==> config.mk <==
export PLATFORM = asap7
export DESIGN_NAME = ahb_arbiter_param
export DESIGN_NICKNAME = d
export VERILOG_FILES = /design/src/rtl/ahb_arbiter_param.sv
export SDC_FILE = /design/constraint.sdc
export NUM_CORES = 1
export LEC_CHECK = 0
export BUFFER_PORTS_ARGS = -buffer_cell BUFx2_ASAP7_75t_R
export CAP_MARGIN = 20
export CELL_PAD_IN_SITES_DETAIL_PLACEMENT = 0
export CELL_PAD_IN_SITES_GLOBAL_PLACEMENT = 1
export CORE_ASPECT_RATIO = 0.7
export CORE_MARGIN = 2
export CORE_UTILIZATION = 43
export CORNER = TC
export CTS_BUF_LIST = BUFx2_ASAP7_75t_R
export DETAILED_ROUTE_END_ITERATION = 8
export PLACE_DENSITY = 0.86
export SYNTH_ARGS = -nofsm -noshare
export SYNTH_HDL_FRONTEND = slang
export SYNTH_SLANG_ARGS = --single-unit
export TNS_END_PERCENT = 50
==> constraint.sdc <==
# times in ps, capacitances in fF
create_clock -name HCLK -period 250 [get_ports HCLK]
set_input_delay 50 -clock HCLK [delete_from_list [all_inputs] [get_ports HCLK]]
set_output_delay 50 -clock HCLK [all_outputs]
set_load 0.5 [all_outputs]
==> src/rtl/ahb_arbiter_param.sv <==
// Parametrised AHB bus arbiter: N masters, fixed-priority or round-robin selection,
// burst-aware grant hold, HLOCK retention and SPLIT masking of the data-phase owner.
module ahb_arbiter_param #(
    parameter int N_MASTER   = 3,
    parameter int W_MASTER   = 2,
    parameter int DEF_MASTER = 0,
    parameter int ARB_MODE   = 0
) (
    input  logic                HCLK,
    input  logic                HRESETn,
    input  logic [N_MASTER-1:0] HBUSREQ,
    input  logic [N_MASTER-1:0] HLOCK,
    input  logic [1:0]          HTRANS,
    input  logic [2:0]          HBURST,
    input  logic                HREADY,
    input  logic [1:0]          HRESP,
    input  logic [N_MASTER-1:0] HSPLIT,
    output logic [N_MASTER-1:0] HGRANT,
    output logic [W_MASTER-1:0] HMASTER,
    output logic [W_MASTER-1:0] HMASTER_del,
    output logic                HMASTLOCK
);

    localparam logic [1:0] TR_IDLE    = 2'b00;
    localparam logic [1:0] TR_NONSEQ  = 2'b10;
    localparam logic [1:0] TR_SEQ     = 2'b11;
    localparam logic [1:0] RSP_RETRY  = 2'b10;
    localparam logic [1:0] RSP_SPLIT  = 2'b11;
    localparam logic [2:0] BU_SINGLE  = 3'd0;
    localparam logic [2:0] BU_INCR    = 3'd1;

    localparam logic [W_MASTER-1:0] DEF_IDX   = W_MASTER'(DEF_MASTER);
    localparam logic [N_MASTER-1:0] ONE_N     = {{(N_MASTER-1){1'b0}}, 1'b1};
    localparam logic [N_MASTER-1:0] DEF_GRANT = ONE_N << DEF_MASTER;

    // Remaining beats after the first one for a burst encoding; INCR counts as open-ended.
    function automatic logic [3:0] f_burst_last(input logic [2:0] burst);
        logic [3:0] v;
        case (burst)
            3'd2, 3'd3: v = 4'd3;
            3'd4, 3'd5: v = 4'd7;
            3'd6, 3'd7: v = 4'd15;
            default:    v = 4'd0;
        endcase
        return v;
    endfunction

    function automatic logic [W_MASTER-1:0] f_oh_index(input logic [N_MASTER-1:0] oh);
        logic [W_MASTER-1:0] v;
        v = {W_MASTER{1'b0}};
        for (int i = 0; i < N_MASTER; i++) begin
            v = oh[i] ? (v | W_MASTER'(i)) : v;
        end
        return v;
    endfunction

    function automatic logic [W_MASTER-1:0] f_lowest(input logic [N_MASTER-1:0] vec);
        logic [W_MASTER-1:0] v;
        v = {W_MASTER{1'b0}};
        for (int i = N_MASTER - 1; i >= 0; i--) begin
            v = vec[i] ? W_MASTER'(i) : v;
        end
        return v;
    endfunction

    logic [N_MASTER-1:0] r_grant;
    logic [W_MASTER-1:0] r_hmaster;
    logic [W_MASTER-1:0] r_hmaster_del;
    logic                r_mastlock;
    logic [N_MASTER-1:0] r_mask;
    logic [3:0]          r_beat_cnt;
    logic [W_MASTER-1:0] r_rr_ptr;

    logic [W_MASTER-1:0] w_gnt_idx;
    logic [W_MASTER-1:0] w_sel;
    logic                w_lock_hold;
    logic                w_abort;
    logic                w_last_beat;
    logic                w_incr_release;
    logic                w_xfer_done;
    logic                w_arb_ok;
    logic [N_MASTER-1:0] w_mask_set;
    logic [N_MASTER-1:0] w_mask_nxt;
    logic [N_MASTER-1:0] w_cand;
    logic [N_MASTER-1:0] w_upper;
    logic [N_MASTER-1:0] w_hi_vec;
    logic [N_MASTER-1:0] w_lo_vec;
    logic [N_MASTER-1:0] w_grant_nxt;

    assign w_gnt_idx      = f_oh_index(r_grant);
    assign w_lock_hold    = r_mastlock & HLOCK[r_hmaster];
    assign w_abort        = ~HREADY & ((HRESP == RSP_SPLIT) | (HRESP == RSP_RETRY));
    assign w_last_beat    = (HTRANS == TR_SEQ) & (HBURST[2] | HBURST[1]) & (r_beat_cnt == 4'd1);
    assign w_incr_release = (HBURST == BU_INCR) & ~HBUSREQ[r_hmaster];
    assign w_xfer_done    = (HTRANS == TR_IDLE)
                          | ((HTRANS == TR_NONSEQ) & (HBURST == BU_SINGLE))
                          | w_last_beat
                          | w_incr_release;
    // A retry/split wait cycle must hand the bus over even under a lock.
    assign w_arb_ok       = w_abort | (HREADY & ~w_lock_hold & w_xfer_done);

    // First SPLIT cycle masks the data-phase owner; the park master is never masked.
    always_comb begin
        w_mask_set = {N_MASTER{1'b0}};
        if (!HREADY && (HRESP == RSP_SPLIT) && (r_hmaster_del != DEF_IDX)) begin
            w_mask_set = ONE_N << r_hmaster_del;
        end else begin
            w_mask_set = {N_MASTER{1'b0}};
        end
    end

    assign w_mask_nxt = (r_mask & ~HSPLIT) | w_mask_set;
    // The master being split right now is already excluded from this decision.
    assign w_cand     = HBUSREQ & ~(r_mask | w_mask_set);

    // Priority window: every index in fixed mode, indices above the last grant in RR mode.
    always_comb begin
        w_upper = {N_MASTER{1'b0}};
        for (int i = 0; i < N_MASTER; i++) begin
            w_upper[i] = (ARB_MODE == 0) || (W_MASTER'(i) > r_rr_ptr);
        end
    end

    assign w_hi_vec    = w_cand & w_upper;
    assign w_lo_vec    = w_cand & ~w_upper;
    assign w_sel       = (|w_hi_vec) ? f_lowest(w_hi_vec)
                       : (|w_lo_vec) ? f_lowest(w_lo_vec)
                       : DEF_IDX;
    assign w_grant_nxt = ONE_N << w_sel;

    // Grant and round-robin pointer move only at arbitration points.
    always_ff @(posedge HCLK or negedge HRESETn) begin
        if (!HRESETn) begin
            r_grant  <= DEF_GRANT;
            r_rr_ptr <= DEF_IDX;
        end else if (w_arb_ok) begin
            r_grant  <= w_grant_nxt;
            r_rr_ptr <= w_sel;
        end
    end

    // Address/data-phase ownership advances with each completed transfer.
    always_ff @(posedge HCLK or negedge HRESETn) begin
        if (!HRESETn) begin
            r_hmaster     <= DEF_IDX;
            r_hmaster_del <= DEF_IDX;
            r_mastlock    <= 1'b0;
        end else if (HREADY) begin
            r_hmaster     <= w_gnt_idx;
            r_mastlock    <= HLOCK[w_gnt_idx];
            r_hmaster_del <= r_hmaster;
        end
    end

    // Beat counter tracks how far into a fixed-length burst the owner is.
    always_ff @(posedge HCLK or negedge HRESETn) begin
        if (!HRESETn) begin
            r_beat_cnt <= 4'd0;
        end else if (HREADY && (HTRANS == TR_NONSEQ)) begin
            r_beat_cnt <= f_burst_last(HBURST);
        end else if (HREADY && (HTRANS == TR_SEQ) && (r_beat_cnt != 4'd0)) begin
            r_beat_cnt <= r_beat_cnt - 4'd1;
        end
    end

    // Split mask: set wins over a same-cycle unsplit pulse.
    always_ff @(posedge HCLK or negedge HRESETn) begin
        if (!HRESETn) begin
            r_mask <= {N_MASTER{1'b0}};
        end else begin
            r_mask <= w_mask_nxt;
        end
    end

    assign HGRANT      = r_grant;
    assign HMASTER     = r_hmaster;
    assign HMASTER_del = r_hmaster_del;
    assign HMASTLOCK   = r_mastlock;

endmodule

[Word level (Yosys, flattened, before mapping)]
Cells that the tools add are included.
Word-level totals
  output and inout bits: 8
  input bits: 19
  register bits after elaboration: 15
  logic and storage cells: 77
Operators by class
  shifts and indexed selects: 2
  reductions and logical operators: 15
  eq/ne operators: 12
  muxes and demuxes: 16
  $add $sub $neg: 1
  bitwise operators: 23
  order comparisons: 2
Operators with widths (number)
  3-bit == test, second input constant: 4
  4-bit one-hot mux with 3 select lines: 1
  2-bit 2-to-1 mux: 5
  1-bit AND: 8
  2-bit == test, second input constant: 4
  4-bit 2-to-1 mux: 2
  3-bit AND: 2
  1-bit binary-select mux with 2-bit select: 3
  3-bit by 2-bit == test with 1-bit output, second input constant: 2
  2-bit by 3-bit < comparator with 1-bit output, second input constant: 2
  3-bit NOT: 2
  1-bit OR: 6
  3-bit OR: 2
  2-bit OR reduction: 3
  1-bit by 2-bit << shifter with 3-bit output, first input constant: 2
  1-bit logical AND: 5
  4-bit by 1-bit == test with 1-bit output, second input constant: 1
  1-bit 2-to-1 mux: 4
  2-bit nonzero test: 2
  4-bit nonzero test: 1
  4-bit by 1-bit subtractor with 4-bit output, second input constant: 1
  3-bit by 1-bit == test with 1-bit output, second input constant: 1
  3-bit zero test: 1
  3-bit 2-to-1 mux: 1
  4 further kinds: 6

[Logic depth before layout (Yosys ltp)]
Gate-level depths: netlist of run 1.
  depth after elaboration: 12
  depth in mapped cells: 5
  mapped depth without buffers: 5

[Worst setup path after synthesis of run 1]
OpenSTA, ideal clock, no wires.
  path kind: flip-flop to flip-flop
  from: reg r_hmaster[0], in the netlist HMASTER[0]
  to: reg r_grant[2], in the netlist HGRANT[2]
  cell stages (with the launch flop): 6
  data required time: 228.5 ps
  path slack: 19.2 ps
  period minus slack after synthesis: 230.8 ps
  arrival time: 209.3 ps
  setup time: 21.5 ps
  path buffers: 0
  cells stage by stage: DFFASRHQNx1 -> AND2x2 -> AO21x1 -> AOI211x1 -> OA211x2 -> AO32x1
On the way
  cells in the longest elaborated chain, start to end: 7
  elaborated cells between the ends (all ways): 12
  classes of those cells: mux: 4; bitwise: 8
RTL lines
  from (decl): line 67  | logic [W_MASTER-1:0] r_hmaster;
  from (signal assigned): line 149  | r_hmaster <= w_gnt_idx;
  1-bit binary-select mux with 2-bit select, on equally long branches: line 91, 94
  1-bit 2-to-1 mux, on equally long branches: line 91, 94
  1-bit AND or 1-bit NOT (tied branches): line 91, 94
  1-bit NOT or 1-bit AND (tied branches): line 100, 94
  1-bit AND or 1-bit OR (tied branches): line 100, 98
  1-bit AND (*): line 100  | assign w_arb_ok = w_abort | (HREADY & ~w_lock_hold & w_xfer_done);
  1-bit OR (*): line 100
  to (signal assigned): line 137  | r_grant <= w_grant_nxt;
  to (decl): line 66  | logic [N_MASTER-1:0] r_grant;
Mark *: on every way between the ends. The rest lies on a longest branch, timed or not. The select of a mux whose other input is x is not followed.
A chain may end at the register's enable or synchronous reset.

[Worst setup path after layout of run 1]
Same ends and word-level chain as after synthesis.

==> results_dict.tcl, run 1 <==
set metrics [dict create \
    cp_slowest_cell "DFFASRHQNx1" \
    tightest_slew_ps 67.3 \
    finalSetupViolCount 0 \
    maxCapViolCount 0 \
    grt_max_degree 16 \
    syn_area_um2 13.6 \
    startpoint_type "flop" \
    crit_buf_inv 0 \
    h-tree-depth 1 \
    n_fill_cell 181 \
    wire_per_inst_um 1.75 \
    cts.hold.buffers_added 0 \
    hold_slack_ps 5.72 \
    grt_pass1_wl_um 495 \
    vdd_drop_max_v 0.00207 \
    ys_seq_area_frac 0.419 \
    ant_nets 0 \
    clkTransAtPathRegs_ps 29 \
    die_area_um2 93.2 \
    skew_ps 4.17 \
    cp_cell_sequence "AND2x2 -> AO21x1 -> AOI211x1 -> OA211x2 -> AO32x1" \
    vias 1055 \
    fin_util 0.609 \
    hold_viol 0 \
    finalCriticalPeriod_ps 243 \
    syn2layout_area_growth_pct 28.8 \
    worst_r2r_path_depth 5 \
    grt-busiest-layer "M2" \
    crit_path_max_fanout 5 \
    root_buffer "BUFx2" \
    crit_path_end_kind "flop" \
    synth_cells 97 \
    final_nets 163 \
    p_switching_uw 74.2 \
    yosysTopAreaCellShare 0.419 \
    pwr_density_cell_nw_per_um2 11800 \
    combPwrFrac 0.391 \
    rows 16 \
    hp-class "primary input to asynchronous set/reset pin" \
    die_x_um 10.7 \
    switching_share 0.359 \
    dr.pass1.iters 3 \
    drc 0 \
    status "finished, final reports clean" \
    slew_viol_final 0 \
    max_stage_delay_ps 81 \
    cpLargestDelayFamily "compound AO/OA/AOI/OAI gates" \
    initial_core_util 0.473 \
    numCtsBuffers 3 \
    grt_pass1_vias 1003 \
    antenna_cells 0 \
    dieHeight_um 8.70 \
    path_depth 5 \
    internal_power_uw 132 \
    viasPerCell 6.03 \
    core_um2 28.7 \
    dp_hpwl_um 260 \
    m2_usage 0.0959 \
    drive_gt1_frac 0.434 \
    tritoncts "done" \
    drt_first_iter_violations 12 \
    m3_usage 0.0646 \
    required_ps 279 \
    ys_warn_count 1 \
    wl_um 306 \
    clk_latency_ps 45 \
    clkPwrFrac 0.181 \
    slew_headroom 0.790 \
    place.port_buffers 26 \
    ys_types 29 \
    share_seq_of_total_power 0.428 \
    grt_usage 0.0419 \
    arrival_ps 272 \
    synth_top_area_cell "DFFASRHQNx1" \
    path_class "flop to flop" \
    yosys-top-cells-area "DFFASRHQNx1 (42%), AND2x2 (7.1%), AO21x1 (4.5%)" \
    io-pin-count 27 \
    rsz0062_at_grt "true" \
    max_freq_ghz 4.12 \
    p_leak_nw 11.2 \
    syn_avg_cell_area_um2 0.140 \
    gr-total-overflow 0 \
    ys_seq_elements 15 \
    grt_use_m4 0.0282 \
    clockBufferDepth 2 \
    gp_congestion 0.541 \
    cts.sinks 15 \
    finalCritPeriodShare 0.972 \
]
## worst register-to-register path, stage by stage (launching register included)
cell and delay [ps]:
DFFASRHQNx1 81, AND2x2 32, AO21x1 23, AOI211x1 31, OA211x2 37, AO32x1 24
## Yosys cell counts, drive strengths merged
cell type,count
XNOR2,2
NAND2,6
OA22,1
AO32,1
OA21,3
AOI22,1
NOR2,4
AND3,4
AOI211,2
TIEHI,1
AO211,1
INV,13
AND2,11
NAND3,1
OR3,2
OR5,2
AND4,6
BUF,1
OAI21,3
OR2,3
DFFASRHQN,15
AO21,7
AOI21,2
OA211,2
AND5,1
AO221,2
## area by class of cell
| cell class | instances | area, um2 | area share |
|---|---|---|---|
| Sequential cell | 15 | 5.69 | 0.326 |
| Timing Repair Buffer | 29 | 2.16 | 0.124 |
| Inverter | 13 | 0.656 | 0.0376 |
| Tap cell | 32 | 0.933 | 0.0534 |
| Tie cell | 15 | 0.656 | 0.0376 |
| Clock inverter | 1 | 0.0583 | 0.00334 |
| Multi-Input combinational cell | 67 | 7.10 | 0.407 |
| Clock buffer | 3 | 0.219 | 0.0125 |
## cell families after synthesis
family / count (synthesis) / share of synthesized area
other: 1 / 0.00323
buffers and inverters: 14 / 0.0538
xor gates and xnor gates: 2 / 0.0237
DFF: 15 / 0.419
and+or+nand+nor: 40 / 0.277
AOI/OAI and AO/OA: 25 / 0.223
## stage by stage
step | power [mW] | setup TNS [ps] | cell area, um2 | worst slack (ps) | instances
global placement | 0.169 | 0 | 17.2 | 10.5 | 171
finish | 0.207 | 0 | 17.5 | 7.11 | 175
global route | 0.214 | -0.0104 | 17.5 | -0.0104 | 175
CTS | 0.206 | 0 | 17.5 | 6.14 | 175
floorplan | 0.146 | 0 | 14.2 | 19.2 | 111
detailed placement | 0.170 | 0 | 17.2 | 9.50 | 171
## routing by layer
metal	routed length, um	share of wire
M6	0	0
M3	122	0.40
M2	125	0.41
M7	0	0
M5	19	0.062
M4	38	0.12
## worst paths after layout
| kind | from | end | slack [ps] |
|---|---|---|---|
| max | HMASTER[0] | HGRANT[2] | 7 |
| min reg2reg | r_mask[2] | r_mask[2] | 56 |
| max reg2reg | HMASTER[0] | HGRANT[2] | 7 |
| min | HRESETn | HGRANT[2] | 6 |
| min in group HCLK | HSPLIT[0] | r_mask[0] | 8 |
| max in group asynchronous | HRESETn | HGRANT[0] | 204 |
## registers in the layout, indices dropped and copies added (netlist names)
name         flops
HGRANT           3
HMASTER          2
HMASTER_del      2
HMASTLOCK        1
r_beat_cnt       4
r_mask           3
## power groups by stage
stage | clock, mW | combinational [mW] | sequential [mW]
after floorplan | 0 | 0.0574 | 0.0884
after global placement | 0 | 0.0797 | 0.0895
after detailed placement | 0 | 0.0805 | 0.0899
after CTS | 0.0375 | 0.0809 | 0.0880
after global routing | 0.0399 | 0.0847 | 0.0889
final | 0.0374 | 0.0807 | 0.0884
## cell usage in the layout, fill, tap and decap left out
| master | Yosys | layout |
|---|---|---|
| BUFx3 | 0 | 3 |
| DFFASRHQNx1 | 15 | 15 |
| OA22x2 | 1 | 1 |
| AND5x1 | 1 | 1 |
| OR5x1 | 2 | 2 |
| TIEHIx1 | 1 | 15 |
| AND4x1 | 5 | 5 |
| OR2x2 | 3 | 3 |
| AND3x1 | 4 | 4 |
| AND2x2 | 11 | 11 |
| AO32x1 | 1 | 1 |
| OA21x2 | 3 | 3 |
| INVx2 | 4 | 5 |
| AOI21x1 | 2 | 2 |
| AND4x2 | 1 | 1 |
| AO221x1 | 2 | 2 |
| NAND2x1 | 6 | 6 |
| NOR2x1 | 4 | 4 |
| INVx3 | 1 | 1 |
| XNOR2x2 | 2 | 2 |
| AOI22x1 | 1 | 1 |
| OR3x1 | 2 | 2 |
| OAI21x1 | 3 | 3 |
| AO21x1 | 7 | 7 |
| NAND3x1 | 1 | 1 |
| BUFx2 | 1 | 29 |
| AOI211x1 | 2 | 2 |
| OA211x2 | 2 | 2 |
| INVx1 | 8 | 8 |
| AO211x2 | 1 | 1 |
## what timing repair did
action / 4_1_cts / 5_1_grt
setup buffers: 0 / 0
resized for setup: 0 / 0
endpoints found under the setup margin: 0 / 1
(Power assumes the default switching activity.)
==> inputs of run 2 (changes only) <==
BUFFER_PORTS_ARGS = -buffer_cell BUFx4_ASAP7_75t_R   (was -buffer_cell BUFx2_ASAP7_75t_R)
==> run 2 against run 1 <==
Against the previous run: sequential power hardly changed; worst setup slack better by 6.4 ps; die area stayed put; hold slack worse by 1.1 ps; clock skew is 1.3 ps lower; routed wire length is 0.33% lower; combinational power is 7.1% higher; first-iteration DRC count is 58% lower; critical endpoint unchanged.
==> results_dict.tcl, run 2 (synthesis results as in run 1) <==
set metrics [dict create \
    status "finished, final reports clean" \
    gr-total-overflow 0 \
    multi_input_area_um2 7.10 \
    ant_nets 0 \
    cp_cell_sequence "AND2x2 -> AO21x1 -> AOI211x1 -> OA211x2 -> AO32x1" \
    crit_buf_inv 0 \
    final_common_cell "BUFx4" \
    finalSetupViolCount 0 \
    core_um2 28.7 \
    clk_latency_ps 43 \
    n_fill_cell 171 \
    wire_per_inst_um 1.74 \
    finalCritPeriodShare 0.946 \
    clockBufferDepth 2 \
    gp_congestion 0.518 \
    tightest_slew_ps 53.4 \
    max_stage_delay_ps 79 \
    seq_area_um2 5.69 \
    vdd_drop_max_v 0.00212 \
    startpoint_type "flop" \
    pwr_density_cell_nw_per_um2 11700 \
    grt_max_degree 16 \
    maxCapViolCount 0 \
    dieHeight_um 8.70 \
    ff2ff_setup_slack_ps 14 \
    syn2layout_area_growth_pct 34.5 \
    h-tree-depth 1 \
    skew_ps 2.84 \
    required_ps 279 \
    path_class "flop to flop" \
    largest_reg_flops 4 \
    grt_usage 0.0404 \
    slew_headroom 0.833 \
    place.port_buffers 26 \
    drt_first_iter_violations 5 \
    final_cell_mix "BUFx4 (26), DFFASRHQNx1 (15), TIEHIx1 (15), AND2x2 (11), INVx1 (8)" \
    top_register "r_beat_cnt" \
    hp-class "primary input to asynchronous set/reset pin" \
    cpLargestDelayFamily "compound AO/OA/AOI/OAI gates" \
    numCtsBuffers 3 \
    crit_path_max_fanout 5 \
    fin_util 0.636 \
    arrival_ps 266 \
    viasPerCell 6.22 \
    clkTransAtPathRegs_ps 27 \
    dp_hpwl_um 259 \
    root_buffer "BUFx2" \
    antenna_cells 0 \
    cts.sinks 15 \
    postCtsSetupRepairBufs 0 \
    setup-tns-final_ps 0 \
    cts.hold.buffers_added 0 \
    wl_um 305 \
    grt_pass1_wl_um 477 \
    hold_slack_ps 4.63 \
    final_nets 163 \
    max_freq_ghz 4.23 \
    dr.pass1.iters 3 \
    grt_pass1_vias 970 \
    die_x_um 10.7 \
    post_cts_resized 0 \
    p_leak_nw 12.6 \
    die_area_um2 93.2 \
    drive_gt1_frac 0.434 \
    finalCriticalPeriod_ps 236 \
    slew_viol_final 0 \
    hold_viol 0 \
    rsz0062_at_grt "false" \
    crit_path_end_kind "flop" \
    tritoncts "done" \
    cp_slowest_cell "DFFASRHQNx1" \
    rows 16 \
    io-pin-count 27 \
    drc 0 \
    initial_core_util 0.473 \
    vias 1089 \
]
-- run 2: where the power goes --
part           switching, mW  internal (mW)  total [mW]
clock                 0.0228         0.0163      0.0391
combinational         0.0359         0.0505      0.0864
sequential            0.0133         0.0750      0.0883
-- run 2: path summary, 6_finish.rpt --
check | startpoint | to | cells past startpoint
min in group HCLK | HSPLIT[0] | r_mask[0] | 2
min | HRESETn | HGRANT[1] | 1
max | HMASTER[0] | HGRANT[2] | 5
max in group asynchronous | HRESETn | HGRANT[0] | 1
min reg2reg | r_mask[2] | r_mask[2] | 1
max reg2reg | HMASTER[0] | HGRANT[2] | 5
-- run 2: through the flow --
| stage | area [um2] | power [mW] | setup slack, ps | cells |
|---|---|---|---|---|
| 3_5_place_dp | 17.9 | 0.176 | 10.6 | 171 |
| 2_1_floorplan | 14.2 | 0.146 | 19.2 | 111 |
| 3_3_place_gp | 17.9 | 0.176 | 11.3 | 171 |
| 4_1_cts | 18.2 | 0.214 | 13.2 | 175 |
| 5_1_grt | 18.2 | 0.221 | 4.77 | 175 |
| 6_report | 18.2 | 0.214 | 13.5 | 175 |
-- run 2: layout make-up --
type,count,area share
Clock buffer,4,0.0160
Inverter,13,0.0360
Multi-Input combinational cell,67,0.389
Sequential cell,15,0.312
Tap cell,32,0.0512
Tie cell,15,0.0360
Timing Repair Buffer,29,0.160
-- run 2: routing by layer --
metal,part of all wire,global-route usage,wire length [um],vias up
M7,0,0,0,-
M6,0,0,0,0
M5,0.046,0.0129,14,0
M4,0.14,0.0317,43,16
M3,0.40,0.0643,122,74
M2,0.41,0.0925,125,581
M1,-,-,-,418
==> inputs of run 3 (changes only) <==
CORE_MARGIN = not set   (was 2)
==> run 3 against run 2 <==
Against the previous run: sequential power about the same; hold slack better by 0.070 ps; worst setup slack worse by 1.2 ps; non-clock buffer count unchanged.
==> results_dict.tcl, run 3 (synthesis results as in run 1) <==
set metrics [dict create \
    status "finished, final reports clean" \
    arrival_ps 265 \
    cp_slowest_cell "DFFASRHQNx1" \
    dp_hpwl_um 236 \
    post_cts_resized 0 \
    drt_first_iter_violations 29 \
    p_leak_nw 12.6 \
    grt_use_m4 0.0315 \
    clkTransAtPathRegs_ps 27 \
    wire_per_inst_um 1.60 \
    final_nets 163 \
    io-pin-count 27 \
    fin_util 0.600 \
    max_freq_ghz 4.21 \
    maxCapViolCount 0 \
    grt_usage 0.0652 \
    h-tree-depth 1 \
    gp_congestion 0.505 \
    slew_viol_final 0 \
    crit_path_end_kind "flop" \
    wl_m2_um 119 \
    die_area_um2 58.3 \
    n_fill_cell 178 \
    hold_viol 0 \
    top_register "r_beat_cnt" \
    drc 0 \
    cts.hold.buffers_added 0 \
    final_cell_mix "BUFx4 (26), DFFASRHQNx1 (15), TIEHIx1 (15), AND2x2 (11), INVx1 (8)" \
    required_ps 277 \
    finalSetupViolCount 0 \
    root_buffer "BUFx2" \
    tightest_slew_ps 52.0 \
    numCtsBuffers 3 \
    skew_ps 3.18 \
    hp-class "primary input to asynchronous set/reset pin" \
    vdd_drop_max_v 0.00207 \
    grt_pass1_wl_um 475 \
    gr-total-overflow 0 \
    path_class "flop to flop" \
    setup-tns-final_ps 0 \
    rsz0062_at_grt "false" \
    initial_core_util 0.445 \
    dr.pass1.iters 4 \
    grt_max_degree 16 \
    seq_area_um2 5.69 \
    finalCritPeriodShare 0.951 \
    startpoint_type "flop" \
    wl_um 283 \
    viasPerCell 6.05 \
    grt-busiest-layer "M2" \
    final_common_cell "BUFx4" \
    pre_cts_slack_ps 11.0 \
    dieHeight_um 6.70 \
    fin_ws_ps 12.3 \
    max_stage_delay_ps 79 \
    largest_reg_flops 4 \
    syn2layout_area_growth_pct 35.0 \
    vias 1070 \
    postCtsSetupRepairBufs 0 \
    clockBufferDepth 2 \
    m3_length_um 113 \
    die_x_um 8.71 \
    antenna_cells 0 \
    cts.sinks 15 \
    cp_cell_sequence "AND2x2 -> AO21x1 -> AOI211x1 -> OA211x2 -> AO32x1" \
    multi_input_area_um2 7.10 \
    crit_path_max_fanout 5 \
    core_um2 30.5 \
    rows 17 \
    tritoncts "done" \
    drive_gt1_frac 0.434 \
    m4_length_um 31 \
    grt_pass1_vias 1040 \
    m3_usage 0.109 \
    slew_headroom 0.837 \
    ant_nets 0 \
    clk_latency_ps 43 \
    m2_usage 0.155 \
    place.port_buffers 26 \
    pwr_density_cell_nw_per_um2 11700 \
    finalCriticalPeriod_ps 238 \
]
[run 3: cell counts in the layout (fill, tap and decap cells not counted)]
No cell type changed its count.
[run 3: final timing paths]
kind                                  from         to  slack [ps]  cells past startpoint
worst max-delay path            HMASTER[0]  HGRANT[2]          12                      5
min in group HCLK                HSPLIT[0]  r_mask[0]          16                      2
worst min-delay path               HRESETn  HMASTLOCK           5                      1
max in group asynchronous          HRESETn  HGRANT[0]         212                      1
worst max register to register  HMASTER[0]  HGRANT[2]          12                      5
worst min register to register   r_mask[2]  r_mask[2]          57                      1
[run 3: through the flow]
stage	instance area, um2	std cells	total power [mW]	hold slack, ps
after floorplan	14.2	111	0.146	23.3
after global placement	18.0	173	0.176	57.5
after detailed placement	18.0	173	0.176	57.8
after CTS	18.3	177	0.214	4.88
after global routing	18.3	177	0.221	3.51
final	18.3	177	0.213	4.70
[run 3: layout make-up]
class                   instances  area share
clock buffers                   4      0.0159
inverters                      13      0.0359
tie cells                      15      0.0359
repair buffers                 29       0.159
multi-input cells              67       0.388
flip-flops and latches         15       0.311
well taps                      34      0.0542
[run 3: metal layers]
layer | vias to the layer above | share of wire
M2 | 565 | 0.42
M3 | 71 | 0.40
M7 | - | 0
M1 | 418 | -
M4 | 16 | 0.11
M6 | 0 | 0
M5 | 0 | 0.064
[run 3: worst max-delay path, delay by kind of cell, from the launching register on]
| family | cells | cell delay, ps |
|---|---|---|
| AOI/OAI and AO/OA | 4 | 111 |
| and+or+nand+nor | 1 | 32 |
| DFF | 1 | 79 |
[run 3: where the power goes]
part	leakage [nW]	internal [mW]	switching, mW	total (mW)
clock	0.273	0.0163	0.0226	0.0389
sequential	2.50	0.0750	0.0132	0.0882
combinational	9.86	0.0505	0.0357	0.0861
total	12.6	0.142	0.0715	0.213
